**src/rtl/pqr5_core_pkg.sv**
```systemverilog
// pqr5 core shared types: ALU opcodes, operand selects and issue-stage state.
`default_nettype none

package pqr5_core_pkg;

    localparam logic [3:0] ALU_ADD  = 4'd0;
    localparam logic [3:0] ALU_SUB  = 4'd1;
    localparam logic [3:0] ALU_AND  = 4'd2;
    localparam logic [3:0] ALU_OR   = 4'd3;
    localparam logic [3:0] ALU_XOR  = 4'd4;
    localparam logic [3:0] ALU_SLL  = 4'd5;
    localparam logic [3:0] ALU_SRL  = 4'd6;
    localparam logic [3:0] ALU_SRA  = 4'd7;
    localparam logic [3:0] ALU_SLT  = 4'd8;
    localparam logic [3:0] ALU_SLTU = 4'd9;

    typedef enum logic [1:0] {
        OP0_RS0  = 2'd0,
        OP0_PC   = 2'd1,
        OP0_ZERO = 2'd2
    } op0_sel_t;

    typedef enum logic {
        OP1_RS1 = 1'b0,
        OP1_IMM = 1'b1
    } op1_sel_t;

    typedef enum logic {
        RUN  = 1'b0,
        HOLD = 1'b1
    } issue_state_t;

endpackage

`default_nettype wire

```
**src/rtl/alu_issue_opnd_fwd_mux.sv**
```systemverilog
// opnd_fwd_mux: resolves one source register against the EXU and WB result taps.
`default_nettype none

module opnd_fwd_mux #(
    parameter int XLEN    = 32,
    parameter int RADDR_W = 5
) (
    input  logic [RADDR_W-1:0] addr,
    input  logic [XLEN-1:0]    rf_data,
    input  logic [RADDR_W-1:0] ex_rdt_addr,
    input  logic               ex_rdt_en,
    input  logic               ex_is_load,
    input  logic [XLEN-1:0]    exu_data,
    input  logic [RADDR_W-1:0] wb_rdt_addr,
    input  logic               wb_rdt_en,
    input  logic [XLEN-1:0]    wb_data,
    output logic [XLEN-1:0]    value
);

    // A load in EX has no data yet; the hazard logic stalls instead of forwarding it.
    always_comb begin
        if (addr == '0) begin
            value = '0;
        end else if (ex_rdt_en && (ex_rdt_addr == addr) && !ex_is_load) begin
            value = exu_data;
        end else if (wb_rdt_en && (wb_rdt_addr == addr)) begin
            value = wb_data;
        end else begin
            value = rf_data;
        end
    end

endmodule

`default_nettype wire

```
**src/rtl/alu_issue.sv**
```systemverilog
// alu_issue: registered ALU operand issue stage with forwarding and load-use bubbling.
`default_nettype none

module alu_issue
    import pqr5_core_pkg::*;
#(
    parameter int XLEN    = 32,
    parameter int RADDR_W = 5
) (
    input  logic               clk,
    input  logic               aresetn,
    input  logic               i_stall,
    input  logic               i_bubble,
    input  logic [3:0]         i_opcode,
    input  logic [RADDR_W-1:0] i_rs0_addr,
    input  logic [RADDR_W-1:0] i_rs1_addr,
    input  logic [XLEN-1:0]    i_rs0_data,
    input  logic [XLEN-1:0]    i_rs1_data,
    input  logic [XLEN-1:0]    i_pc,
    input  logic [XLEN-1:0]    i_imm,
    input  logic [1:0]         i_op0_sel,
    input  logic               i_op1_sel,
    input  logic [RADDR_W-1:0] i_rdt_addr,
    input  logic               i_rdt_en,
    input  logic               i_is_load,
    input  logic [XLEN-1:0]    i_exu_data,
    input  logic [RADDR_W-1:0] i_wb_rdt_addr,
    input  logic               i_wb_rdt_en,
    input  logic [XLEN-1:0]    i_wb_data,
    output logic [XLEN-1:0]    o_op0,
    output logic [XLEN-1:0]    o_op1,
    output logic [3:0]         o_opcode,
    output logic               o_bubble,
    output logic [RADDR_W-1:0] o_rdt_addr,
    output logic               o_rdt_en,
    output logic               o_stall_up
);

    issue_state_t       state;
    issue_state_t       state_nxt;
    logic [XLEN-1:0]    rs0_fwd;
    logic [XLEN-1:0]    rs1_fwd;
    logic [XLEN-1:0]    op0_val;
    logic [XLEN-1:0]    op1_val;
    logic [RADDR_W-1:0] ex_rdt_addr;
    logic               ex_rdt_en;
    logic               ex_is_load;
    logic               use0;
    logic               use1;
    logic               sel_bad;
    logic               slot_bubble;
    logic               load_use;
    logic               issue_bubble;

    opnd_fwd_mux #(.XLEN(XLEN), .RADDR_W(RADDR_W)) u_fwd_rs0 (
        .addr        (i_rs0_addr),
        .rf_data     (i_rs0_data),
        .ex_rdt_addr (ex_rdt_addr),
        .ex_rdt_en   (ex_rdt_en),
        .ex_is_load  (ex_is_load),
        .exu_data    (i_exu_data),
        .wb_rdt_addr (i_wb_rdt_addr),
        .wb_rdt_en   (i_wb_rdt_en),
        .wb_data     (i_wb_data),
        .value       (rs0_fwd)
    );

    opnd_fwd_mux #(.XLEN(XLEN), .RADDR_W(RADDR_W)) u_fwd_rs1 (
        .addr        (i_rs1_addr),
        .rf_data     (i_rs1_data),
        .ex_rdt_addr (ex_rdt_addr),
        .ex_rdt_en   (ex_rdt_en),
        .ex_is_load  (ex_is_load),
        .exu_data    (i_exu_data),
        .wb_rdt_addr (i_wb_rdt_addr),
        .wb_rdt_en   (i_wb_rdt_en),
        .wb_data     (i_wb_data),
        .value       (rs1_fwd)
    );

    always_comb begin
        op0_val = '0;
        sel_bad = 1'b0;
        case (i_op0_sel)
            OP0_RS0:  op0_val = rs0_fwd;
            OP0_PC:   op0_val = i_pc;
            OP0_ZERO: op0_val = '0;
            default:  sel_bad = 1'b1;
        endcase
        op1_val = (i_op1_sel == OP1_IMM) ? i_imm : rs1_fwd;
    end

    assign use0        = (i_op0_sel == OP0_RS0);
    assign use1        = (i_op1_sel == OP1_RS1);
    assign slot_bubble = i_bubble | sel_bad;

    assign load_use = !slot_bubble && ex_rdt_en && ex_is_load && (ex_rdt_addr != '0)
                      && ((use0 && (i_rs0_addr == ex_rdt_addr))
                       || (use1 && (i_rs1_addr == ex_rdt_addr)));

    // HOLD lasts one cycle: the load has reached WB, so the held slot re-issues via WB forwarding.
    always_comb begin
        state_nxt    = state;
        issue_bubble = slot_bubble;
        case (state)
            RUN: begin
                if (load_use) begin
                    issue_bubble = 1'b1;
                    state_nxt    = HOLD;
                end
            end
            HOLD:    state_nxt = RUN;
            default: state_nxt = RUN;
        endcase
    end

    assign o_stall_up = i_stall | ((state == RUN) && load_use);

    always_ff @(posedge clk or negedge aresetn) begin
        if (!aresetn) begin
            state       <= RUN;
            o_op0       <= '0;
            o_op1       <= '0;
            o_opcode    <= '0;
            o_bubble    <= 1'b1;
            ex_rdt_addr <= '0;
            ex_rdt_en   <= 1'b0;
            ex_is_load  <= 1'b0;
        end else if (!i_stall) begin
            state       <= state_nxt;
            o_op0       <= op0_val;
            o_op1       <= op1_val;
            o_opcode    <= i_opcode;
            o_bubble    <= issue_bubble;
            ex_rdt_addr <= i_rdt_addr;
            ex_rdt_en   <= i_rdt_en & ~issue_bubble;
            ex_is_load  <= i_is_load & ~issue_bubble;
        end
    end

    assign o_rdt_addr = ex_rdt_addr;
    assign o_rdt_en   = ex_rdt_en;

endmodule

`default_nettype wire

```
**config.mk**
```make
export PLATFORM = asap7
export DESIGN_NAME = alu_issue
export DESIGN_NICKNAME = d
export VERILOG_FILES = /design/src/rtl/pqr5_core_pkg.sv /design/src/rtl/alu_issue_opnd_fwd_mux.sv /design/src/rtl/alu_issue.sv
export SDC_FILE = /design/constraint.sdc
export NUM_CORES = 1
export LEC_CHECK = 0
export ABC_AREA = 1
export BUFFER_PORTS_ARGS = -buffer_cell BUFx2_ASAP7_75t_R
export CAP_MARGIN = 20
export CELL_PAD_IN_SITES_DETAIL_PLACEMENT = 0
export CELL_PAD_IN_SITES_GLOBAL_PLACEMENT = 1
export CORE_MARGIN = 1.2
export CORE_UTILIZATION = 39
export CORNER = BC
export CTS_CLUSTER_SIZE = 25
export DETAILED_ROUTE_END_ITERATION = 16
export PLACE_DENSITY_LB_ADDON = 0.1
export SLEW_MARGIN = 20
export SYNTH_ARGS = -nofsm -noshare
export SYNTH_HDL_FRONTEND = slang
export SYNTH_SLANG_ARGS = --single-unit
```
**constraint.sdc**
```tcl
# times in ps, capacitances in fF
create_clock -name clk -period 270 [get_ports clk]
set_clock_uncertainty 15 [all_clocks]
set_input_delay 40.5 -clock clk [delete_from_list [all_inputs] [get_ports clk]]
set_output_delay 40.5 -clock clk [all_outputs]
set_load 5 [all_outputs]
```
**asap7_excerpts/config.mk**
```make
# Excerpt of asap7/config.mk
# A value set with ?= is a default, which the design's own settings replace.
export DONT_USE_CELLS          = *x1p*_ASAP7* *xp*_ASAP7*
export DONT_USE_CELLS          += SDF* ICG*
export IO_PLACER_H             ?= M4
export IO_PLACER_V             ?= M5
export MIN_ROUTING_LAYER       ?= M2
export MIN_CLK_ROUTING_LAYER   ?= M4
export MAX_ROUTING_LAYER       ?= M7
```
**asap7_excerpts/tech.lef**
```lef
# Excerpt of asap7/lef/asap7_tech_1x_201209.lef
LAYER M1
  TYPE ROUTING ;
  DIRECTION VERTICAL ;
  PITCH 0.036 ;
  WIDTH 0.018 ;
END M1
LAYER M2
  TYPE ROUTING ;
  DIRECTION HORIZONTAL ;
  WIDTH 0.018 ;
  PITCH 0.045 0.036 ;
END M2
LAYER M3
  TYPE ROUTING ;
  DIRECTION VERTICAL ;
  PITCH 0.036 ;
  WIDTH 0.018 ;
END M3
LAYER M4
  TYPE ROUTING ;
  DIRECTION HORIZONTAL ;
  PITCH 0.048 ;
  WIDTH 0.024 ;
END M4
LAYER M5
  TYPE ROUTING ;
  DIRECTION VERTICAL ;
  PITCH 0.048 ;
  WIDTH 0.024 ;
END M5
LAYER M6
  TYPE ROUTING ;
  DIRECTION HORIZONTAL ;
  PITCH 0.064 ;
  WIDTH 0.032 ;
END M6
LAYER M7
  TYPE ROUTING ;
  DIRECTION VERTICAL ;
  PITCH 0.064 ;
  WIDTH 0.032 ;
  TYPE ROUTING ;
  DIRECTION VERTICAL ;
END M7
# Excerpt of asap7/lef/asap7sc7p5t_28_R_1x_220121a.lef
SITE asap7sc7p5t
  CLASS CORE ;
  SIZE 0.054 BY 0.270 ;
END asap7sc7p5t
```
**asap7_excerpts/setRC.tcl**
```tcl
# Excerpt of asap7/setRC.tcl
# Resistance in kohm and capacitance in fF, per um of wire. Final timing uses extracted values instead.
set_layer_rc -layer M2 -resistance 4.62311E-02 -capacitance 1.84542E-01
set_layer_rc -layer M3 -resistance 3.63251E-02 -capacitance 1.53955E-01
set_layer_rc -layer M4 -resistance 2.03083E-02 -capacitance 1.89434E-01
set_layer_rc -layer M5 -resistance 1.93005E-02 -capacitance 1.71593E-01
set_layer_rc -layer M6 -resistance 1.18619E-02 -capacitance 1.76146E-01
set_layer_rc -layer M7 -resistance 1.25311E-02 -capacitance 1.47030E-01
set_wire_rc -signal -resistance 3.23151E-02 -capacitance 1.73323E-01
set_wire_rc -clock -resistance 5.13971E-02 -capacitance 1.44549E-01
```
**asap7_excerpts/cells.lib**
```liberty
/* Parts of the Liberty data used for synthesis and timing (excerpt, values as in the source). It
   holds, for a selection of cell families, the type with the most instances after synthesis of the
   first run. Some cells of the worst setup path after synthesis of the first run are included. Some
   of that path's arcs have their delay table, with only the index points near the path's slews and
   loads. Of an arc's conditions, only those that set its delay on the path are kept. All files have
   the units and conditions of the first. Other cells, attributes and tables are omitted. */
/* asap7/lib/NLDM/asap7sc7p5t_AO_RVT_FF_nldm_211120.lib.gz */
library (asap7sc7p5t_AO_RVT_FF_nldm_211120) {
  delay_model : table_lookup;
  capacitive_load_unit (1,ff);
  leakage_power_unit : "1pW";
  time_unit : "1ps";
  voltage_unit : "1V";
  nom_temperature : 0;
  nom_voltage : 0.77;
  operating_conditions (PVT_0P77V_0C) {
    process : 1;
    temperature : 0;
    voltage : 0.77;
  }
  lu_table_template (delay_template_7x7_x1) {
    variable_1 : input_net_transition;
    variable_2 : total_output_net_capacitance;
  }
  cell (AOI21x1_ASAP7_75t_R) {
    area : 0.11664;
    leakage_power () {
      value : 80.7926;
    }
    pin (Y) {
      direction : output;
      function : "(!A1 * !B) + (!A2 * !B)";
      timing () {
        related_pin : "A2";
        timing_sense : negative_unate;
        timing_type : combinational;
        cell_rise (delay_template_7x7_x1) {
          index_1 ("5, 10, 20, 40");
          index_2 ("0.36, 0.72, 1.44");
          values ( \
            "6.61904, 7.57595, 9.43794", \
            "7.76555, 8.77546, 10.6628", \
            "9.39493, 10.5845, 12.7651", \
            "11.7534, 13.1869, 15.8286" \
          );
        }
      }
    }
    pin (A1) {
      direction : input;
      capacitance : 1.23979;
      rise_capacitance : 1.22328;
      fall_capacitance : 1.23979;
    }
    pin (A2) {
      direction : input;
      capacitance : 1.08977;
      rise_capacitance : 1.08884;
      fall_capacitance : 1.08977;
    }
    pin (B) {
      direction : input;
      capacitance : 1.24162;
      rise_capacitance : 1.24162;
      fall_capacitance : 1.23913;
    }
  }
}
/* asap7/lib/NLDM/asap7sc7p5t_INVBUF_RVT_FF_nldm_220122.lib.gz */
library (asap7sc7p5t_INVBUF_RVT_FF_nldm_211120) {
  lu_table_template (delay_template_7x7_x1) {
    variable_1 : input_net_transition;
    variable_2 : total_output_net_capacitance;
  }
  cell (BUFx2_ASAP7_75t_R) {
    area : 0.0729;
    pin (Y) {
      direction : output;
      function : "A";
      timing () {
        related_pin : "A";
        timing_sense : positive_unate;
        timing_type : combinational;
        cell_fall (delay_template_7x7_x1) {
          index_1 ("20, 40");
          index_2 ("5.76, 11.52");
          values ( \
            "24.1683, 31.066", \
            "29.1814, 36.1697" \
          );
        }
      }
    }
    pin (A) {
      direction : input;
      capacitance : 0.577042;
      rise_capacitance : 0.577042;
      fall_capacitance : 0.576706;
    }
  }
  cell (INVx1_ASAP7_75t_R) {
    area : 0.04374;
    leakage_power () {
      value : 32.6162;
    }
    pin (Y) {
      direction : output;
      function : "!A";
    }
    pin (A) {
      direction : input;
      capacitance : 0.683716;
      rise_capacitance : 0.683678;
      fall_capacitance : 0.683716;
    }
  }
}
/* asap7/lib/NLDM/asap7sc7p5t_SIMPLE_RVT_FF_nldm_211120.lib.gz */
library (asap7sc7p5t_SIMPLE_RVT_FF_nldm_250407) {
  lu_table_template (delay_template_7x7) {
    variable_1 : input_net_transition;
    variable_2 : total_output_net_capacitance;
  }
  cell (AND2x2_ASAP7_75t_R) {
    area : 0.08748;
    cell_leakage_power : 91.3895;
    leakage_power () {
      value : 91.3895;
    }
    pin (Y) {
      direction : output;
      function : "(A * B)";
    }
    pin (A) {
      direction : input;
      capacitance : 0.565527;
      rise_capacitance : 0.565527;
      fall_capacitance : 0.554236;
    }
    pin (B) {
      direction : input;
      capacitance : 0.577011;
      rise_capacitance : 0.576139;
      fall_capacitance : 0.577011;
    }
  }
  cell (NAND3x2_ASAP7_75t_R) {
    area : 0.2916;
    pin (Y) {
      direction : output;
      function : "(!A) + (!B) + (!C)";
      timing () {
        related_pin : "C";
        timing_sense : negative_unate;
        timing_type : combinational;
        cell_rise (delay_template_7x7) {
          index_1 ("10, 20");
          index_2 ("1.44, 2.88, 5.76");
          values ( \
            "12.6401, 14.7646, 18.8369", \
            "16.028, 18.1761, 22.2731" \
          );
        }
      }
    }
    pin (A) {
      direction : input;
      capacitance : 2.8911;
      rise_capacitance : 2.88096;
      fall_capacitance : 2.8911;
    }
    pin (B) {
      direction : input;
      capacitance : 2.82094;
      rise_capacitance : 2.82094;
      fall_capacitance : 2.73117;
    }
    pin (C) {
      direction : input;
      capacitance : 2.6173;
      rise_capacitance : 2.6173;
      fall_capacitance : 2.52003;
    }
  }
  cell (NOR2x1_ASAP7_75t_R) {
    area : 0.08748;
    cell_leakage_power : 45.8729;
    leakage_power () {
      value : 45.8729;
    }
    pin (Y) {
      direction : output;
      function : "(!A * !B)";
    }
    pin (A) {
      direction : input;
      capacitance : 1.08944;
      rise_capacitance : 1.05275;
      fall_capacitance : 1.08944;
    }
    pin (B) {
      direction : input;
      capacitance : 1.10419;
      rise_capacitance : 1.10419;
      fall_capacitance : 1.10223;
    }
  }
  cell (XOR2x2_ASAP7_75t_R) {
    area : 0.16038;
    pin (Y) {
      direction : output;
      function : "(A * !B) + (!A * B)";
      timing () {
        related_pin : "A";
        timing_sense : positive_unate;
        timing_type : combinational;
        when : "!B";
        cell_fall (delay_template_7x7) {
          index_1 ("10, 20, 40");
          index_2 ("1.44, 2.88, 5.76");
          values ( \
            "20.2846, 22.86, 27.0952", \
            "23.4707, 26.0325, 30.2648", \
            "28.8609, 31.5017, 35.8033" \
          );
        }
      }
    }
    pin (A) {
      direction : input;
      capacitance : 0.995826;
      rise_capacitance : 0.918719;
      fall_capacitance : 0.995826;
    }
    pin (B) {
      direction : input;
      capacitance : 1.08174;
      rise_capacitance : 1.08174;
      fall_capacitance : 1.0752;
    }
  }
}
/* asap7/lib/NLDM/asap7sc7p5t_SEQ_RVT_FF_nldm_220123.lib */
library (asap7sc7p5t_SEQ_RVT_FF_nldm_220123) {
  lu_table_template (delay_template_7x7) {
    variable_1 : input_net_transition;
    variable_2 : total_output_net_capacitance;
  }
  cell (DFFASRHQNx1_ASAP7_75t_R) {
    area : 0.37908;
    leakage_power () {
      value : 190.671;
    }
    pin (QN) {
      direction : output;
      function : "IQN";
      timing () {
        related_pin : "CLK";
        timing_sense : non_unate;
        timing_type : rising_edge;
        cell_fall (delay_template_7x7) {
          index_1 ("5, 10");
          index_2 ("1.44, 2.88, 5.76");
          values ( \
            "40.4407, 46.7566, 56.3899", \
            "41.9779, 48.2945, 57.9249" \
          );
        }
      }
    }
    pin (CLK) {
      direction : input;
      capacitance : 0.503152;
      rise_capacitance : 0.503152;
      fall_capacitance : 0.502958;
    }
    pin (D) {
      direction : input;
      capacitance : 0.623429;
      rise_capacitance : 0.623429;
      fall_capacitance : 0.620511;
    }
    pin (RESETN) {
      direction : input;
      capacitance : 0.802909;
      rise_capacitance : 0.802909;
      fall_capacitance : 0.800303;
    }
    pin (SETN) {
      direction : input;
      capacitance : 1.16446;
      rise_capacitance : 1.16211;
      fall_capacitance : 1.16446;
    }
    ff (IQN,IQNN) {
      clear : "!SETN";
      clocked_on : "CLK";
      next_state : "!D";
      preset : "!RESETN";
    }
  }
}
```
### Word-level counts from Yosys, hierarchy flattened

Cells that the tools add are included.

* add/sub/neg operators: 0
* $mul: 0
* divide/modulo/power cells: 0
* $lt $le $gt $ge: 0
* equality and inequality tests: 8
* shift operators: 0
* multiplexer cells: 13
* bitwise logic cells: 7
* reduce and logical (&&, ||, !) cells: 21

Operators by type and width (number)
* $mux 32: 7
* $pmux 32 s2: 1
* $eq 5x5->1: 6
* $logic_and 1x1->1: 13
* $logic_not 5->1: 2
* $reduce_bool 5->1: 1
* $mux 1: 4
* $not 1->1: 3
* $reduce_or 3->1: 1
* $and 1x1->1: 2
* $eq 2x1->1 const B: 1
* $eq 2x2->1 const B: 1
* $logic_not 1->1: 2
* $logic_not 2->1: 1
* $or 1x1->1: 2
* $pmux 1 s2: 1
* $logic_or 1x1->1: 1

* register bits after elaboration: 77
* bits in latches: 0
* RAM bits: 0
* memory bits (read-only): 0
* bits of input ports: 226
* output and inout bits: 76
* word-level logic and storage cells: 57
* memories kept: 0

### Depth between registers and ports, before layout

Gate-level depths: netlist of the first run.

* word-level depth: 13
* mapped depth: 9
* depth with buffers taken out: 8

### By module

A second synthesis of the first run with hierarchy kept.

* cells, all modules: 820
* area total of the unflattened synthesis: 108.227 um^2

Modules (own cells, without submodules)
* alu_issue: times used 1, cells each 462, area an instance 65.537 um^2, seq. area each 29.189 um^2
* opnd_fwd_mux: times used 2, cells each 179, area an instance 21.345 um^2, seq. area each 0.000 um^2

### Least setup slack after synthesis of the first run

Ideal clock, no wire load.

* kind: reg2reg
* start point: register ex_rdt_addr[1], in the netlist o_rdt_addr[1]
* end point: register o_op1[0]
* library setup time: 15.0 ps
* data arrival time: 180.6 ps
* required time: 240.0 ps
* setup slack: 59.5 ps
* stages on the path, launching flop included: 8
* buffers on the path: 1
* clock period less this slack: 210.5 ps
* cell sequence: DFFASRHQNx1 XOR2x2 NAND3x2 NOR3x2 BUFx2 AOI21x1 NAND2x1 AOI21x1

* cells in the longest elaborated chain, start to end: 6

Ends and longest elaborated chain
* start, declared: line alu_issue.sv:45 `logic [RADDR_W-1:0] ex_rdt_addr;`
* start signal, assigned: line alu_issue.sv:135 `ex_rdt_addr <= i_rdt_addr;`
* $eq 5x5->1: line alu_issue_opnd_fwd_mux.sv:24 `end else if (ex_rdt_en && (ex_rdt_addr == addr) && !ex_is_load) begin`
* $logic_and 1x1->1 (2 in series): line alu_issue_opnd_fwd_mux.sv:24
* $mux 32: line alu_issue_opnd_fwd_mux.sv:24
* $mux 32: line alu_issue_opnd_fwd_mux.sv:22 `if (addr == '0) begin`
* $mux 32: line alu_issue.sv:90 `op1_val = (i_op1_sel == OP1_IMM) ? i_imm : rs1_fwd;`
* end signal, assigned: line alu_issue.sv:132 `o_op1 <= op1_val;`
* end, declared: line alu_issue.sv:31 `output logic [XLEN-1:0] o_op1,`

Every way passes these cells.
A chain may end at the register's enable or synchronous reset.

### Worst setup path in the final report of the first run

* start point: register ex_rdt_addr[1], in the netlist o_rdt_addr[1]
* end point: output o_stall_up

* cells in the longest elaborated chain, start to end: 6
* elaborated cells between the ends (all ways): 10
* classes of those cells: eq/ne: 2; bitwise: 1; reduce/logical: 7

Ends and longest elaborated chain
* $eq 5x5->1, on equally long branches: line alu_issue.sv:98, alu_issue.sv:99
* $logic_and 1x1->1, on equally long branches: line alu_issue.sv:98, alu_issue.sv:99
* $logic_or 1x1->1: line alu_issue.sv:99 `|| (use1 && (i_rs1_addr == ex_rdt_addr)));`
* $logic_and 1x1->1 (*): line alu_issue.sv:98 `&& ((use0 && (i_rs0_addr == ex_rdt_addr))`
* $logic_and 1x1->1 (*): line alu_issue.sv:117 `assign o_stall_up = i_stall | ((state == RUN) && load_use);`
* $or 1x1->1 (*): line alu_issue.sv:117
* end, declared: line alu_issue.sv:36 `output logic o_stall_up`

Mark *: on every way between the ends. The rest lies on a longest branch, timed or not.

### The excerpt's cells in the synthesized netlist of the first run

Instances and area
* INVx1: number 179, area 7.829 um^2
* AOI21x1: number 162, area 18.896 um^2
* AND2x2: number 129, area 11.285 um^2
* NOR2x1: number 80, area 6.998 um^2
* DFFASRHQNx1: number 77, area 29.189 um^2
* BUFx2: number 38, area 2.770 um^2
* XOR2x2: number 9, area 1.443 um^2
* NAND3x2: number 2, area 0.583 um^2
* other types (24): number 229, area 25.150 um^2
* all cells: number 905, area 104.145 um^2

### Slew, load and delay along the worst setup path after synthesis of the first run

Ideal clock, no wire load.

* kind: reg2reg
* launch clock arrival: 0.0 ps

Arc by arc
* DFFASRHQNx1: arc CLK to QN, edge in and out rise to fall, input slew 0.0 ps, fanout 4, output load 5.28 fF, cell delay 53.2 ps
* XOR2x2: arc A to Y, edge in and out fall to fall, input slew 38.2 ps, fanout 1, output load 2.52 fF, cell delay 30.3 ps
* NAND3x2: arc C to Y, edge in and out fall to rise, input slew 11.9 ps, fanout 2, output load 4.34 fF, cell delay 17.5 ps
* NOR3x2: arc A to Y, edge in and out rise to fall, input slew 23.8 ps, fanout 6, output load 5.99 fF, cell delay 18.0 ps
* BUFx2: arc A to Y, edge in and out fall to fall, input slew 24.9 ps, fanout 10, output load 10.90 fF, cell delay 31.6 ps
* AOI21x1: arc A2 to Y, edge in and out fall to rise, input slew 29.9 ps, fanout 1, output load 1.08 fF, cell delay 13.1 ps
* NAND2x1: arc A to Y, edge in and out rise to fall, input slew 18.0 ps, fanout 1, output load 1.09 fF, cell delay 8.4 ps
* AOI21x1: arc A2 to Y, edge in and out fall to rise, input slew 9.8 ps, fanout 1, output load 0.62 fF, cell delay 8.5 ps

* data arrival time: 180.6 ps
* required time: 240.0 ps
* setup slack: 59.5 ps

==> flow_summary.json, run 1 <==
{
  "cp_max_fo": 3,
  "dieArea_um2": 351,
  "crit_arrival_ps": 203,
  "first_pass_iters": 4,
  "vias": 9144,
  "hp-class": "in2reg",
  "place_congestion": 0.547,
  "yosysTopAreaCell": "DFFASRHQNx1",
  "place_area_um2": 130,
  "wl_m2_um": 1150,
  "wl_per_cell_um": 2.10,
  "fin_hold_ws_ps": 1.86,
  "grt_first_pass_wirelength_um": 4660,
  "gr-total-overflow": 0,
  "grt_pass1_vias": 8982,
  "cap_violations": 0,
  "cts_tree": "done",
  "drt_iter0_markers": 116,
  "core_area_um2": 259,
  "setup_viol": 0,
  "ir_worst_vdd_mv": 3.00,
  "cp-start-kind": "flip-flop",
  "rsz0062_at_grt": "no",
  "final_antenna_net_count": 0,
  "clock_path_buffers": 2,
  "grt_max_degree": 62,
  "post-place-ws_ps": 36.6,
  "setup_ws_ps": 11.9,
  "synth_cells": 905,
  "clock_latency_ps": 48,
  "finalHoldViolations": 0,
  "tightestPinTransition_ps": 94.5,
  "fin_crit_sh": 0.956,
  "ys_types": 32,
  "cts_made_buffers": 9,
  "fp.dieW_um": 18.7,
  "clock-root-buffer": "BUFx4",
  "n_antenna_cell": 0,
  "post-route-drc-count": 0,
  "synthesis.area_um2": 104,
  "p_leak_uw": 0.0740,
  "synth_warnings": 1,
  "dp_hpwl_um": 2360,
  "placedCellCount": 1367,
  "critPathRequiredTime_ps": 215,
  "wl_m3_um": 1360,
  "initial_core_util": 0.402,
  "relSlewSlack": 0.705,
  "crit_path_end_kind": "output pin",
  "fin_nets": 1583,
  "post-route-min-period_ps": 258,
  "synth_top_area_frac": 0.280,
  "slew_violations": 0,
  "synthTopCellsByArea": "DFFASRHQNx1 (28%), AOI21x1 (18%), AND2x2 (11%)",
  "ys_seq_elements": 77,
  "clk_pin_slew_worst_paths_ps": 19,
  "nFillCells": 1603,
  "drive_gt1_frac": 0.457,
  "final_area_um2": 139,
  "ys_seq_area_frac": 0.280,
  "io_buffer_count": 301,
  "wl_um": 3110,
  "path_class": "reg2out",
  "grt_util_all_layers": 0.106,
  "h-tree-depth": 3,
  "wl_m4_um": 348,
  "ios": 302,
  "area_delta_synth_final_pct": 33.5,
  "pwr_density_cell_nw_per_um2": 9500,
  "clock.fmax_mhz": 3870,
  "syn_avg_cell_area_um2": 0.115,
  "fin_cells": 1478,
  "viasPerCell": 6.19,
  "die_h_um": 18.7,
  "rows": 59,
  "finalSetupTns_ps": 0,
  "cts_num_sinks": 77,
  "status": "completed"
}
cell families (layout without fill, tap and decap cells):
group / count (synthesis) / in the layout / synth area share
buf+inv: 236 / 615 / 0.127
flops: 77 / 77 / 0.280
simple gates: 300 / 300 / 0.264
compound gates: 272 / 272 / 0.297
other cells: 1 / 77 / 0.000420
xor+xnor: 19 / 19 / 0.0301
power by group:
| part | internal, µW | leakage, µW | total, µW | switching [µW] |
|---|---|---|---|---|
| combinational | 266 | 0.0637 | 598 | 332 |
| clock | 133 | 0.00120 | 291 | 158 |
| sequential | 403 | 0.00913 | 432 | 28.5 |
| total | 802 | 0.0740 | 1320 | 519 |
Yosys cell counts:
library cell and n:
INVx1 179, AOI21x1 162, AND2x2 129, NOR2x1 80, DFFASRHQNx1 77, NAND2x1 77
OAI21x1 68, BUFx2 38, OA21x2 33, AO21x1 9, XOR2x2 9, BUFx6f 6
XOR2x1 6, BUFx3 4, XNOR2x2 4, BUFx12f 3, NAND3x2 2, NOR2x2 2
NOR3x1 2, NOR3x2 2, OR5x1 2, AND2x4 1, AND3x1 1, AND4x2 1
BUFx4 1, BUFx4f 1, INVx3 1, INVx4 1, INVx6 1, INVx8 1
NAND3x1 1, TIEHIx1 1
critical path, stage by stage, from the launching register on:
cell and delay [ps]:
DFFASRHQNx1 57, XOR2x2 31, NAND3x2 11, NOR3x1 12
OAI21x1 15, NAND2x1 10, BUFx3 18
cell type report:
type                            instances  area (µm²)  share of cell area
Clock buffer                           13        1.47              0.0106
Clock inverter                          1      0.0729            0.000524
Inverter                              183        8.27              0.0594
Multi-Input combinational cell        591        61.7               0.444
Sequential cell                        77        29.2               0.210
Tap cell                              118        3.44              0.0247
Tie cell                               77        3.37              0.0242
Timing Repair Buffer                  418        31.6               0.227
layout by cell type, fill, tap and decap left out:
cell	n
AND2x2	129
AND2x4	1
AND3x1	1
AND4x2	1
AO21x1	9
AOI21x1	162
BUFx12	1
BUFx2	390
BUFx3	19
BUFx4	9
BUFx6f	11
BUFx8	1
DFFASRHQNx1	77
INVx1	178
INVx2	1
INVx3	2
INVx4	1
INVx6	1
INVx8	1
NAND2x1	76
NAND2x2	1
NAND3x1	1
NAND3x2	2
NOR2x1	80
NOR2x2	2
NOR3x1	2
NOR3x2	2
OA21x2	33
OAI21x1	68
OR5x1	2
TIEHIx1	77
XNOR2x2	4
XOR2x1	6
XOR2x2	9
timing repair:
action | in CTS | in global routing
hold buffers | 86 | 2
endpoints found under the hold margin | 81 | 2
pin swaps | 2 | 10
setup endpoints to repair | 1 | 1
setup buffers | 6 | 4
gates resized for setup | 2 | 0
state kept, by name (all words and copies together), names as in the netlist:
| register | count |
|---|---|
| ex_is_load | 1 |
| o_bubble | 1 |
| o_op0 | 32 |
| o_op1 | 32 |
| o_opcode | 4 |
| o_rdt_addr | 5 |
| o_rdt_en | 1 |
| state | 1 |
final timing paths:
check                              start    endpoint  cells past startpoint  slack (ps)
hold / removal                   i_pc[0]    o_op0[0]                      4           2
setup reg to reg           o_rdt_addr[3]   o_op0[27]                      8          31
max in group asynchronous        aresetn    o_bubble                      3         201
hold reg to reg                 o_op1[5]    o_op1[5]                      2          33
setup / recovery           o_rdt_addr[1]  o_stall_up                      6          12
min in group asynchronous        aresetn   o_op1[11]                      3           3
stage by stage:
step                       util  power, µW
after global routing      0.537       1370
after CTS                 0.536       1330
after detailed placement  0.503       1010
after global placement    0.503       1010
final                     0.537       1320
after floorplan               -        827
per-layer routing:
metal,share of wire,global-route usage,vias to the layer above
M7,0,0,-
M6,0,0,0
M5,0.080,0.0499,2
M4,0.11,0.0452,190
M3,0.44,0.198,563
M2,0.37,0.232,4807
M1,-,-,3582
Note: power is estimated with default switching activity, not from simulation.
==> inputs of run 2 (changes only) <==
--- a/config.mk
+++ b/config.mk
@@ -13,6 +13,7 @@
 export CORE_MARGIN = 1.2
 export CORE_UTILIZATION = 39
 export CORNER = BC
+export CTS_BUF_LIST = BUFx4_ASAP7_75t_R BUFx8_ASAP7_75t_R BUFx16f_ASAP7_75t_R
 export CTS_CLUSTER_SIZE = 25
 export DETAILED_ROUTE_END_ITERATION = 16
 export PLACE_DENSITY_LB_ADDON = 0.1
==> flow_summary.json, run 2 (synthesized netlist as in run 1, its figures left out) <==
{
  "status": "completed",
  "finalHoldViolations": 0,
  "crit_path_end_kind": "output pin",
  "use_m4": 0.0452,
  "final_common_cell": "BUFx2",
  "nFillCells": 1605,
  "rsz0062_at_grt": "no",
  "wl_per_cell_um": 2.10,
  "drive_gt1_frac": 0.457,
  "fin_nets": 1584,
  "viasPerCell": 6.18,
  "setup_ws_ps": 11.9,
  "fin_hold_ws_ps": 1.81,
  "gr-total-overflow": 0,
  "clock.fmax_mhz": 3870,
  "wl_m2_um": 1150,
  "pwr_density_cell_nw_per_um2": 9400,
  "initial_core_util": 0.402,
  "place_congestion": 0.547,
  "wl_m4_um": 349,
  "relSlewSlack": 0.704,
  "clock_path_buffers": 2,
  "use_m3": 0.198,
  "internal_power_uw": 787,
  "p_seq_frac": 0.330,
  "first_pass_iters": 4,
  "combPwrFrac": 0.458,
  "ir_worst_vdd_mv": 3.01,
  "setup_viol": 0,
  "post-route-drc-count": 0,
  "cts_tree": "done",
  "cts_num_sinks": 77,
  "clk_pin_slew_worst_paths_ps": 19,
  "r2r_slack_ps": 31,
  "grtUsagem2": 0.232,
  "cp-start-kind": "flip-flop",
  "fin_crit_sh": 0.956,
  "grt_pass1_vias": 8974,
  "path_class": "reg2out",
  "area_delta_synth_final_pct": 33.5,
  "wl_m3_um": 1350,
  "mostFrequentLayoutCells": "BUFx2 (389), INVx1 (178), AOI21x1 (162), AND2x2 (129), NOR2x1 (80)",
  "die_h_um": 18.7,
  "clock_latency_ps": 48,
  "slew_violations": 0,
  "dieArea_um2": 351,
  "grt_first_pass_wirelength_um": 4660,
  "io_buffer_count": 301,
  "core_area_um2": 259,
  "final_area_um2": 139,
  "hp-class": "in2reg",
  "cts_made_buffers": 9,
  "ios": 302,
  "wl_um": 3110,
  "swShare": 0.398,
  "clock-root-buffer": "BUFx4",
  "post-route-util": 0.537,
  "finalSetupTns_ps": 0,
  "drt_iter0_markers": 118,
  "critPathRequiredTime_ps": 215,
  "cap_violations": 0,
  "rows": 59,
  "pwr-share-clk": 0.211,
  "h-tree-depth": 3,
  "p_switching_uw": 520,
  "dp_hpwl_um": 2360,
  "n_antenna_cell": 0,
  "p_leak_uw": 0.0739,
  "post-route-min-period_ps": 258,
  "final_antenna_net_count": 0,
  "regArea_um2": 29.2,
  "cp_max_fo": 3,
  "grt_busiest_layer": "M2",
  "multiInputGateArea_um2": 61.7,
  "tightestPinTransition_ps": 94.8,
  "place_area_um2": 130,
  "fp.dieW_um": 18.7,
  "grt_util_all_layers": 0.106,
  "vias": 9135,
  "grt_max_degree": 62,
  "crit_arrival_ps": 203,
  "post-place-ws_ps": 36.6
}
[run 2: cell types whose count changed in the layout (fill, tap and decap cells not counted)]
cell / previous run / this run
BUFx4: 9 / 11
BUFx12: 1 / 0
INVx2: 1 / 2
BUFx2: 390 / 389
[run 2: cell type report]
| cell class | count | area share |
|---|---|---|
| Tie cell | 77 | 0.0242 |
| Tap cell | 118 | 0.0247 |
| Timing Repair Buffer | 419 | 0.227 |
| Sequential cell | 77 | 0.210 |
| Clock buffer | 12 | 0.00933 |
| Clock inverter | 2 | 0.000944 |
| Inverter | 183 | 0.0595 |
| Multi-Input combinational cell | 591 | 0.444 |
[run 2: stage by stage]
step | total power [µW] | instances
4_1_cts | 1310 | 1473
5_1_grt | 1350 | 1479
6_report | 1310 | 1479
2_1_floorplan | 827 | 981
3_3_place_gp | 1010 | 1367
3_5_place_dp | 1010 | 1367
[run 2: final timing paths]
kind	start	to	depth (start not counted)
min in group asynchronous	aresetn	o_rdt_addr[3]	3
max in group asynchronous	aresetn	o_bubble	3
worst min-delay path	i_pc[0]	o_op0[0]	4
worst min register to register	o_op1[5]	o_op1[5]	2
worst max register to register	o_rdt_addr[3]	o_op0[27]	8
worst max-delay path	o_rdt_addr[1]	o_stall_up	6
[run 2: critical path: stages, from the launching register on]
cell         delay, ps
DFFASRHQNx1         57
XOR2x2              31
NAND3x2             11
NOR3x1              12
OAI21x1             15
NAND2x1             10
BUFx3               18
[run 2: metal layers]
metal	part of all wire	vias up
M1	-	3585
M2	0.37	4798
M3	0.44	558
M4	0.11	192
M5	0.081	2
M6	0	0
M7	0	-
[run 2: timing repair]
| action | CTS | global route |
|---|---|---|
| setup buffers | 6 | 4 |
| endpoints found under the setup margin | 1 | 1 |
| hold buffers | 86 | 3 |
| hold endpoints to repair | 81 | 3 |
| gates resized for setup | 2 | 0 |
| pin swaps | 2 | 10 |
[run 2: power groups by stage]
| stage | Sequential [µW] | Combinational, µW | Clock [µW] |
|---|---|---|---|
| 2_1_floorplan | 439 | 389 | 0 |
| 3_3_place_gp | 442 | 563 | 0 |
| 3_5_place_dp | 443 | 564 | 0 |
| 4_1_cts | 432 | 599 | 278 |
| 5_1_grt | 434 | 628 | 291 |
| 6_report | 432 | 599 | 276 |
